==> config.mk <==
export PLATFORM = asap7
export DESIGN_NAME = alu_issue_stage
export DESIGN_NICKNAME = d
export VERILOG_FILES = /design/src/rtl/alu_issue_stage.sv
export SDC_FILE = /design/constraint.sdc
export NUM_CORES = 1
export LEC_CHECK = 0
export ABC_CLOCK_PERIOD_IN_PS = 210
export BUFFER_PORTS_ARGS = -buffer_cell BUFx4_ASAP7_75t_R
export CAP_MARGIN = 20
export CORE_MARGIN = 0.5
export CORE_UTILIZATION = 35
export CORNER = BC
export CTS_BUF_LIST = BUFx16f_ASAP7_75t_R
export CTS_CLUSTER_SIZE = 10
export DETAILED_ROUTE_END_ITERATION = 7
export PLACE_DENSITY = 0.56
export SLEW_MARGIN = 30
export SYNTH_ARGS = -nofsm -noshare
export SYNTH_HDL_FRONTEND = slang
export SYNTH_SLANG_ARGS = --single-unit
==> constraint.sdc <==
# times in ps, capacitances in fF
create_clock -name clk -period 210 [get_ports clk]
set_input_delay 10.5 -clock clk [delete_from_list [all_inputs] [get_ports clk]]
set_output_delay 10.5 -clock clk [all_outputs]
set_load 5 [all_outputs]
==> src/rtl/alu_issue_stage.sv <==
// ALU issue stage: request FIFO feeding an external combinational ALU, with a registered result slot.
// Optional sticky overflow/carry flags are built when ALU_ISSUE_STICKY_FLAGS_EN is defined.
module alu_issue_stage #(
    parameter int DEPTH = 4
) (
    input  logic                       clk,
    input  logic                       rst,
    input  logic                       in_valid,
    output logic                       in_ready,
    input  logic [31:0]                in_a,
    input  logic [31:0]                in_b,
    input  logic [4:0]                 in_opcode,
    output logic [31:0]                alu_a,
    output logic [31:0]                alu_b,
    output logic [4:0]                 alu_opcode,
    input  logic [31:0]                alu_result,
    input  logic                       alu_zero,
    input  logic                       alu_negative,
    input  logic                       alu_carry_out,
    input  logic                       alu_overflow,
    output logic                       out_valid,
    input  logic                       out_ready,
    output logic [31:0]                out_result,
    output logic [3:0]                 out_flags,
    output logic [$clog2(DEPTH):0]     occupancy,
    input  logic                       flags_clr,
    output logic                       sticky_ovf,
    output logic                       sticky_carry
);

    localparam int AW = $clog2(DEPTH);
    localparam int CW = AW + 1;
    localparam logic [CW-1:0] CNT_ONE  = CW'(1'b1);
    localparam logic [CW-1:0] CNT_FULL = CW'(DEPTH);
    localparam logic [AW-1:0] PTR_ONE  = AW'(1'b1);

    logic [31:0]   mem_a_r  [DEPTH];
    logic [31:0]   mem_b_r  [DEPTH];
    logic [4:0]    mem_op_r [DEPTH];
    logic [AW-1:0] wr_ptr_r;
    logic [AW-1:0] rd_ptr_r;
    logic [CW-1:0] count_r;
    logic          out_valid_r;
    logic [31:0]   out_result_r;
    logic [3:0]    out_flags_r;
    logic          push_s;
    logic          load_s;
    logic          not_empty_s;

    // in_ready looks only at registered occupancy, so a same-cycle pop never frees a slot early
    assign in_ready    = (count_r < CNT_FULL);
    assign not_empty_s = (count_r != '0);
    assign push_s      = in_valid && in_ready;
    assign load_s      = not_empty_s && (!out_valid_r || out_ready);

    assign occupancy  = count_r;
    assign out_valid  = out_valid_r;
    assign out_result = out_result_r;
    assign out_flags  = out_flags_r;

    // Present FIFO head to the ALU, or zeros when empty
    always_comb begin
        alu_a      = 32'h0000_0000;
        alu_b      = 32'h0000_0000;
        alu_opcode = 5'd0;
        if (not_empty_s) begin
            alu_a      = mem_a_r[rd_ptr_r];
            alu_b      = mem_b_r[rd_ptr_r];
            alu_opcode = mem_op_r[rd_ptr_r];
        end else begin
            alu_a      = 32'h0000_0000;
            alu_b      = 32'h0000_0000;
            alu_opcode = 5'd0;
        end
    end

    // FIFO storage; contents are don't-care until pointed at, so no reset needed
    always_ff @(posedge clk) begin
        if (push_s) begin
            mem_a_r[wr_ptr_r]  <= in_a;
            mem_b_r[wr_ptr_r]  <= in_b;
            mem_op_r[wr_ptr_r] <= in_opcode;
        end
    end

    // FIFO pointers, occupancy and the result register
    always_ff @(posedge clk) begin
        if (rst) begin
            wr_ptr_r     <= '0;
            rd_ptr_r     <= '0;
            count_r      <= '0;
            out_valid_r  <= 1'b0;
            out_result_r <= 32'h0000_0000;
            out_flags_r  <= 4'b0000;
        end else begin
            if (push_s) begin
                wr_ptr_r <= wr_ptr_r + PTR_ONE;
            end
            if (load_s) begin
                rd_ptr_r     <= rd_ptr_r + PTR_ONE;
                out_valid_r  <= 1'b1;
                out_result_r <= alu_result;
                out_flags_r  <= {alu_overflow, alu_carry_out, alu_negative, alu_zero};
            end else if (out_ready) begin
                out_valid_r <= 1'b0;
            end
            case ({push_s, load_s})
                2'b10:   count_r <= count_r + CNT_ONE;
                2'b01:   count_r <= count_r - CNT_ONE;
                default: count_r <= count_r;
            endcase
        end
    end

`ifdef ALU_ISSUE_STICKY_FLAGS_EN
    logic sticky_ovf_r;
    logic sticky_carry_r;

    // Accumulate loaded flags; a clear on the same edge as a load keeps only the new flags
    always_ff @(posedge clk) begin
        if (rst) begin
            sticky_ovf_r   <= 1'b0;
            sticky_carry_r <= 1'b0;
        end else if (load_s) begin
            sticky_ovf_r   <= alu_overflow  | (sticky_ovf_r   & ~flags_clr);
            sticky_carry_r <= alu_carry_out | (sticky_carry_r & ~flags_clr);
        end else if (flags_clr) begin
            sticky_ovf_r   <= 1'b0;
            sticky_carry_r <= 1'b0;
        end
    end

    assign sticky_ovf   = sticky_ovf_r;
    assign sticky_carry = sticky_carry_r;
`else
    logic unused_flags_clr_s;
    assign unused_flags_clr_s = flags_clr;
    assign sticky_ovf         = 1'b0;
    assign sticky_carry       = 1'b0;
`endif

endmodule

==> flow_metrics.tcl, run 1 <==
set metrics [dict create \
    portBuffers 218 \
    netlist_instances 1641 \
    drc 0 \
    min_from "rst" \
    ys_seq_elements 322 \
    p_sw_mw 3.71 \
    fillCellCount 3005 \
    yosys_warnings 1 \
    slew_headroom_pct 77.4 \
    syn_to_final_growth_pct 30.8 \
    cts_sinks 322 \
    holdWs_ps 7.21 \
    critPathArrivalTime_ps 233 \
    numPlacedInstances 1970 \
    hold_path_class "in2reg" \
    num_io_pins 222 \
    fin_total_pwr_mw 12.0 \
    setup_viol 69 \
    final_nets 2337 \
    violations "setup timing" \
    vias 15600 \
    die_w_um 25.6 \
    power.leakage_nw 180 \
    viasPerCell 6.45 \
    status "finished, violations left" \
    antenna_cells 0 \
    fmax_ghz 4.11 \
    grt.total_usage_pct 8.41 \
    fin_ws_ps -33.4 \
    first_pass_iters 4 \
    dieArea_um2 657 \
    path_clk_slew_ps 8 \
    yosysUniqueCellTypes 22 \
    rsz0062_at_grt "true" \
    routed_wl_um 4570 \
    yosysSeqAreaShare_pct 44.2 \
    finClkSkew_ps 6.34 \
    p_seq_share_pct 35.6 \
    path_max_fanout 23 \
    cts_tree "done" \
    core_um2 604 \
    fin_tns_setup_ps -1917 \
    gp_congestion 0.538 \
    ant_nets 0 \
    drt_iter0_markers 354 \
    wl_per_cell_um 1.89 \
    intPower_mw 8.28 \
    hold_viol 0 \
    timing.final.crit_share_pct 116 \
    worstRegToRegCells 6 \
    p_clk_share_pct 23.1 \
    htreeDepth 2 \
    cp-start-kind "flip-flop" \
    ir_worst_vdd_uv 10700 \
    power_frac_comb_pct 41.3 \
    numCtsBuffers 38 \
    grt_max_degree 37 \
    post-route-min-period_ps 243 \
    crit_path_end_kind "output port" \
    syn_area_um2 212 \
    overflow 0 \
    final_cells 2417 \
    rr_startpoint "occupancy[2]" \
    cap_viol_max_count 0 \
    dp_hpwl_um 2760 \
    die_y_um 25.6 \
    layout_common_cells "391 x BUFx2, 320 x DFFHQNx1, 314 x AO21x1, 277 x NOR2x1, 214 x BUFx4" \
    synth_area_per_cell_um2 0.129 \
    clockBufferDepth 3 \
    criticalPathCategory "reg2out" \
    layout_commonest_cell "BUFx2" \
    tightest_slew_ps 72.2 \
    start_util_pct 35.2 \
    clock_latency_ps 59 \
    rows 91 \
    swShare_pct 31.0 \
    grt_pass1_wl_um 7160 \
    worstPathRequired_ps 200 \
    grt_pass1_vias 15000 \
    reg2reg_slack_ps 7 \
    hold_depth 6 \
    cts_root_buf "BUFx16f" \
    slew_violations 0 \
    place_ws_ps 12.9 \
    power_density_mw_per_mm2 43200 \
    final_layout_size_suffix_gt1_share_pct 44.1 \
]
[critical path, cell delays in order, from the launching register on]
cell	delay, ps
DFFHQNx3	48
BUFx6f	20
BUFx6f	22
NAND2x1	8
OA211x2	26
OA21x2	18
BUFx4	22
[final timing paths]
kind	end
min	wr_ptr_r[1]
max reg2reg	mem_b_r[0][26]
max	alu_a[31]
min reg2reg	mem_a_r[3][19]
[per-layer routing]
metal,track usage (%),vias to the layer above,part of all wire [%],wire length [um]
M5,2.21,0,3.6,164
M4,1.76,185,6.3,286
M2,19.1,8262,41,1880
M6,0,0,0,0
M3,17.7,612,49,2240
M7,0,-,0,0
M1,-,6532,-,-
[power groups by stage]
stage          combinational [mW]  sequential (mW)  clock, mW
2_1_floorplan                3.56             4.28          0
3_3_place_gp                 4.37             4.31          0
3_5_place_dp                 4.39             4.32          0
4_1_cts                      4.95             4.27       2.80
5_1_grt                      5.18             4.31       2.88
6_report                     4.95             4.27       2.77
[synthesized netlist by cell type, drive strengths merged]
cell	n	area [um^2]
TIELO	1	0.0437
DFFHQN	322	93.9
AO21	314	27.5
AND2	8	0.758
OR3	2	0.175
INV	184	8.05
OR4	1	0.102
NAND3	1	0.160
XNOR2	5	0.802
NAND2	141	12.3
OR2	1	0.0875
OA21	73	7.45
AND4	2	0.204
AND3	5	0.904
OA211	174	20.3
BUF	130	15.4
NOR2	277	24.2
[stage by stage]
stage	instance area (um^2)	utilization (%)
3_3_place_gp	233	38.6
3_5_place_dp	233	38.6
6_report	278	46.0
5_1_grt	278	46.0
4_1_cts	278	46.0
2_1_floorplan	212	-
[kinds of logic (layout without fill, tap and decap cells)]
| kind of cell | after synthesis | in the layout | share of synthesized area (%) |
|---|---|---|---|
| buffers and inverters | 314 | 907 | 11.0 |
| AOI/OAI and AO/OA | 561 | 561 | 26.0 |
| and+or+nand+nor | 438 | 438 | 18.3 |
| other | 1 | 2 | 0.0206 |
| xor gates and xnor gates | 5 | 5 | 0.378 |
| DFF | 322 | 322 | 44.2 |
[cell type report]
type                    instances  area [um^2]  area share [%]
clock inverters                 7        0.583           0.210
multi-input cells            1004         95.1            34.2
repair buffers                675         61.6            22.2
tie cells                       2       0.0875          0.0315
clock buffers                  41         13.2            4.73
flip-flops and latches        322         93.9            33.8
inverters                     184         8.08            2.91
well taps                     182         5.31            1.91
[registers in the layout, indices dropped and copies added, names as in the netlist, named ones only]
register	cells
wr_ptr_r	2
out_result	32
mem_a_r	128
occupancy	3
out_valid	1
mem_op_r	20
mem_b_r	128
rd_ptr_r	2
out_flags	4
[repair_timing]
| action | CTS | global route |
|---|---|---|
| gates resized for setup | 34 | 12 |
| hold endpoints to repair | 316 | 0 |
| setup endpoints to repair | 69 | 69 |
| gates cloned | 4 | 0 |
| hold buffers | 391 | 0 |
| setup buffers | 4 | 0 |
| pin swaps | 23 | 6 |
Note: power is estimated with default switching activity, not from simulation.
==> inputs of run 2 (changes only) <==
- SKIP_LAST_GASP: default -> 1
==> run 2 against run 1 <==
The flow still finishes with violations (setup timing). Non-clock buffer count grew 2. Cell count hardly changed. Global-route usage unchanged. Flip-flop and latch count did not move. Critical path depth fell by 1. Total power increased by 0.53%. Setup slack improved by 0.83 ps. Clock skew about the same. Utilization rose by 0.11 points. Critical endpoint is now alu_b[21]. Highest routed layer unchanged.
==> flow_metrics.tcl, run 2 (synthesis results as in run 1) <==
set metrics [dict create \
    drc 0 \
    p_sw_mw 3.73 \
    post-route-min-period_ps 243 \
    wl_m2_um 1900 \
    violations "setup timing" \
    overflow 0 \
    wl_per_cell_um 1.91 \
    swShare_pct 31.0 \
    layout_common_cells "391 x BUFx2, 320 x DFFHQNx1, 314 x AO21x1, 277 x NOR2x1, 216 x BUFx4" \
    route.m3.wl_um 2260 \
    grt_max_degree 37 \
    clockBufferDepth 3 \
    fin_tns_setup_ps -1909 \
    dp_hpwl_um 2760 \
    setup_viol 69 \
    core_um2 604 \
    routed_wl_um 4620 \
    cp_slowest_cell "DFFHQNx3" \
    slew_headroom_pct 76.8 \
    cts_sinks 322 \
    numCtsBuffers 38 \
    finClkSkew_ps 6.34 \
    p_seq_share_pct 35.4 \
    start_util_pct 35.2 \
    antenna_cells 0 \
    syn_to_final_growth_pct 31.2 \
    crit_buf_inv 3 \
    final_nets 2339 \
    worstRegToRegCells 6 \
    htreeDepth 2 \
    cts_tree "done" \
    criticalPathCategory "reg2out" \
    status "finished, violations left" \
    crit_path_end_kind "output port" \
    grt.total_usage_pct 8.41 \
    p_clk_share_pct 22.9 \
    fin_util_pct 46.1 \
    tightest_slew_ps 74.2 \
    gp_congestion 0.538 \
    dieArea_um2 657 \
    critPathArrivalTime_ps 232 \
    rsz0062_at_grt "true" \
    ir_worst_vdd_uv 10700 \
    viasPerCell 6.47 \
    slew_violations 0 \
    dr_wl_m4_um 295 \
    cts_root_buf "BUFx16f" \
    hold_depth 6 \
    cap_viol_max_count 0 \
    hold_viol 0 \
    clock_latency_ps 59 \
    power_density_mw_per_mm2 43300 \
    fmax_ghz 4.12 \
    hold_path_class "in2reg" \
    final_layout_size_suffix_gt1_share_pct 44.2 \
    intPower_mw 8.32 \
    power.leakage_nw 181 \
    first_pass_iters 4 \
    vias 15600 \
    grt_pass1_vias 15000 \
    die_y_um 25.6 \
    critical_path_depth 5 \
    num_io_pins 222 \
    rows 91 \
    grt_pass1_wl_um 7160 \
    die_w_um 25.6 \
    worstPathRequired_ps 200 \
    path_clk_slew_ps 8 \
    power_frac_comb_pct 41.6 \
    fillCellCount 3009 \
    fin_ws_ps -32.6 \
    crit_family "buffers and inverters" \
    layout_commonest_cell "BUFx2" \
    slowest_delay_ps 50 \
    path_max_fanout 33 \
    drt_iter0_markers 340 \
    cp-start-kind "flip-flop" \
    portBuffers 218 \
    ant_nets 0 \
    path_cells "BUFx6f -> BUFx12f -> OA211x2 -> OA21x2 -> BUFx4" \
    timing.final.crit_share_pct 116 \
]
-- run 2: changes by cell type in the layout (fill, tap and decap cells not counted), sizes merged --
cell  previous run  this run
BUF            716       718
-- run 2: area by class of cell --
type | instances | area (um^2) | share of cell area (%)
timing repair buffer | 677 | 62.3 | 22.4
clock buffer | 41 | 13.2 | 4.72
inverter | 184 | 8.09 | 2.91
tap | 182 | 5.31 | 1.91
multi-input combinational | 1004 | 95.1 | 34.1
tie | 2 | 0.0875 | 0.0314
clock inverter | 7 | 0.583 | 0.209
sequential | 322 | 93.9 | 33.7
-- run 2: worst paths after layout --
check	to	from	slack, ps
max	alu_b[21]	flip-flop	-33
min	wr_ptr_r[1]	rst	7
max reg2reg	mem_op_r[0][1]	occupancy[2]	5
min reg2reg	mem_a_r[3][19]	mem_a_r[3][19]	49
-- run 2: routing by layer --
metal  global-route usage, %  part of all wire, %  up-vias
M7                         0                    0        -
M6                         0                    0        0
M5                      2.21                  3.6        0
M4                      1.76                  6.4      186
M3                      17.7                   49      644
M2                      19.1                   41     8276
M1                         -                    -     6536
-- run 2: timing repair --
item | CTS | global route
gates resized for setup | 32 | 13
hold buffers | 391 | 0
cloned | 4 | 2
endpoints found under the setup margin | 69 | 69
pin swaps | 23 | 9
setup buffers | 4 | 0
endpoints found under the hold margin | 316 | 0
-- run 2: stage by stage --
step                setup slack [ps]  power, mW  instance area, um^2  hold WS [ps]  instances
finish                         -32.6       12.1                  279          7.05       2419
global route                   -41.7       12.4                  279          5.66       2419
CTS                            -35.9       12.0                  278         0.354       2417
detailed placement              12.9       8.71                  233          31.8       1970
global placement                12.5       8.69                  233          32.1       1970
floorplan                       24.5       7.84                  212          14.1       1642
-- run 2: worst reg2reg max path, delay by kind of cell (launching register included) --
kind	cells	stage delay [ps]
AND/OR/NAND/NOR	3	83
AO/OA/AOI/OAI	1	16
buffers and inverters	2	57
flip-flops	1	40
-- run 2: power by group through the flow --
stage                     logic [mW]  registers (mW)  clock network, mW
after floorplan                 3.56            4.28                  0
after global placement          4.37            4.31                  0
after detailed placement        4.39            4.32                  0
after CTS                       4.95            4.27               2.80
after global routing            5.24            4.32               2.88
final                           5.02            4.27               2.77
==> inputs of run 3 (changes only) <==
--- a/config.mk
+++ b/config.mk
@@ -15,6 +15,6 @@
 export CTS_CLUSTER_SIZE = 10
 export DETAILED_ROUTE_END_ITERATION = 7
+export GPL_ROUTABILITY_DRIVEN = 1
 export PLACE_DENSITY = 0.56
-export SKIP_LAST_GASP = 1
 export SLEW_MARGIN = 30
 export SYNTH_ARGS = -nofsm -noshare
==> constraint.sdc (replaced) <==
# times in ps, capacitances in fF
create_clock -name clk -period 210 [get_ports clk]
set_input_delay 10.5 -clock clk [delete_from_list [all_inputs] [get_ports clk]]
set_output_delay 10.5 -clock clk [all_outputs]
set_load 2 [all_outputs]
==> run 3 against run 2 <==
The flow still finishes with violations (setup timing). Hold slack worse by 0.91 ps. Sequential share of layout area shrank 0.97 points. Die area unchanged. Setup slack got worse by 5.0 ps. Highest routed layer unchanged.
==> flow_metrics.tcl, run 3 (synthesis results as in run 1) <==
set metrics [dict create \
    finClkSkew_ps 6.93 \
    worstRegToRegCells 7 \
    drc 0 \
    fin_util_pct 47.5 \
    cap_viol_max_count 0 \
    final_nets 2388 \
    ant_nets 0 \
    path_clk_slew_ps 9 \
    numCtsBuffers 38 \
    dp_hpwl_um 2800 \
    grt_pass1_wl_um 7300 \
    rsz0062_at_grt "true" \
    fin_ws_ps -37.5 \
    hold_depth 6 \
    power_frac_comb_pct 41.5 \
    viasPerCell 6.48 \
    setup_viol 69 \
    cts_sinks 322 \
    min_from "rst" \
    fmax_ghz 4.04 \
    clockBufferDepth 3 \
    start_util_pct 35.2 \
    status "finished, violations left" \
    r2r_end "mem_a_r[2][7]" \
    final_cells 2468 \
    die_w_um 25.6 \
    p_sw_mw 3.52 \
    slew_headroom_pct 76.2 \
    swShare_pct 29.2 \
    criticalPathCategory "reg2out" \
    hold_path_class "in2reg" \
    cp-start-kind "flip-flop" \
    final_layout_size_suffix_gt1_share_pct 45.4 \
    rr_startpoint "occupancy[2]" \
    num_io_pins 222 \
    grt.total_usage_pct 8.59 \
    vias 16000 \
    grt_pass1_vias 15100 \
    tightest_slew_ps 76.1 \
    routed_wl_um 4890 \
    intPower_mw 8.51 \
    clock_latency_ps 59 \
    fin_area_um2 287 \
    numPlacedInstances 1981 \
    die_y_um 25.6 \
    syn_to_final_growth_pct 35.0 \
    violations "setup timing" \
    p_seq_share_pct 35.5 \
    overflow 0 \
    power_density_mw_per_mm2 41900 \
    place_area_um2 233 \
    rows 91 \
    post-route-min-period_ps 248 \
    slew_violations 0 \
    htreeDepth 2 \
    drt_iter0_markers 288 \
    first_pass_iters 6 \
    timing.final.crit_share_pct 118 \
    antenna_cells 0 \
    grt_max_degree 37 \
    path_max_fanout 6 \
    gp_congestion 0.538 \
    ir_worst_vdd_uv 9720 \
    hold_viol 0 \
    cts_tree "done" \
    crit_path_end_kind "output port" \
    wl_per_cell_um 1.98 \
    critPathArrivalTime_ps 237 \
    dieArea_um2 657 \
    p_clk_share_pct 23.0 \
    layout_common_cells "390 x BUFx2, 320 x DFFHQNx1, 314 x AO21x1, 277 x NOR2x1, 189 x INVx1" \
    reg2reg_slack_ps 7 \
    portBuffers 218 \
    layout_commonest_cell "BUFx2" \
    power.leakage_nw 196 \
    min_to "wr_ptr_r[1]" \
    worstPathRequired_ps 200 \
    cts_root_buf "BUFx16f" \
    core_um2 604 \
]
-- run 3: cell count changes in the layout (fill, tap and decap cells not counted), moves of 3 or more --
cell | previous run | this run
BUFx12f | 9 | 27
BUFx16f | 44 | 41
BUFx24 | 3 | 0
BUFx3 | 16 | 37
BUFx4 | 216 | 174
BUFx4f | 1 | 11
BUFx6f | 36 | 85
-- run 3: critical path: stages (launching register included) --
cell	delay [ps]
DFFHQNx3	51
BUFx6f	18
BUFx12f	13
BUFx12f	18
NAND2x1	7
OA211x2	25
OA21x2	17
BUFx4	19
-- run 3: cell type report --
| class | instances | area, um^2 |
|---|---|---|
| Clock buffer | 41 | 13.2 |
| Clock inverter | 7 | 0.583 |
| Fill cell | 2955 | 317 |
| Inverter | 184 | 8.06 |
| Multi-Input combinational cell | 1005 | 95.3 |
| Sequential cell | 322 | 93.9 |
| Tap cell | 182 | 5.31 |
| Tie cell | 2 | 0.0875 |
| Timing Repair Buffer | 725 | 70.4 |
-- run 3: how the worst max path moves through the flow --
stage / start / endpoint / slack (ps) / cells after the start
2_1_floorplan: occupancy[2] / out_result[7] / 36 / 5
3_3_place_gp: flip-flop / alu_b[25] / 23 / 6
3_5_place_dp: flip-flop / alu_b[24] / 22 / 6
4_1_cts: flip-flop / alu_opcode[3] / -37 / 6
5_1_grt: flip-flop / alu_a[20] / -44 / 7
6_report: flip-flop / alu_a[20] / -38 / 7
-- run 3: layer usage --
metal | wire, um | up-vias | track usage (%)
M6 | 0 | 0 | 0
M2 | 2040 | 8542 | 19.7
M4 | 282 | 199 | 1.68
M5 | 167 | 0 | 2.24
M1 | - | 6637 | -
M7 | 0 | - | 0
M3 | 2400 | 623 | 18.1
-- run 3: power groups by stage --
stage	Clock, mW	Combinational (mW)	Sequential, mW
6_report	2.77	4.99	4.27
4_1_cts	2.80	4.81	4.27
5_1_grt	2.88	5.21	4.31
3_3_place_gp	0	4.08	4.32
2_1_floorplan	0	3.24	4.28
3_5_place_dp	0	4.09	4.32
-- run 3: per-stage QoR --
step                hold slack [ps]  power, mW  worst slack [ps]  TNS (ps)
floorplan                      14.1       7.52              36.4         0
global placement               31.7       8.40              22.7         0
detailed placement             32.0       8.41              21.7         0
CTS                           0.275       11.9             -37.3     -2235
global route                   4.95       12.4             -44.5     -2658
finish                         6.14       12.0             -37.5     -2080
-- run 3: repair_timing --
action                     in CTS  in global routing
setup endpoints to repair      69                 90
pin swaps                       6                  4
hold buffers                  389                  0
setup buffers                   7                 17
resized for setup             132                 64
cloned                         10                 16
hold endpoints to repair      318                  0
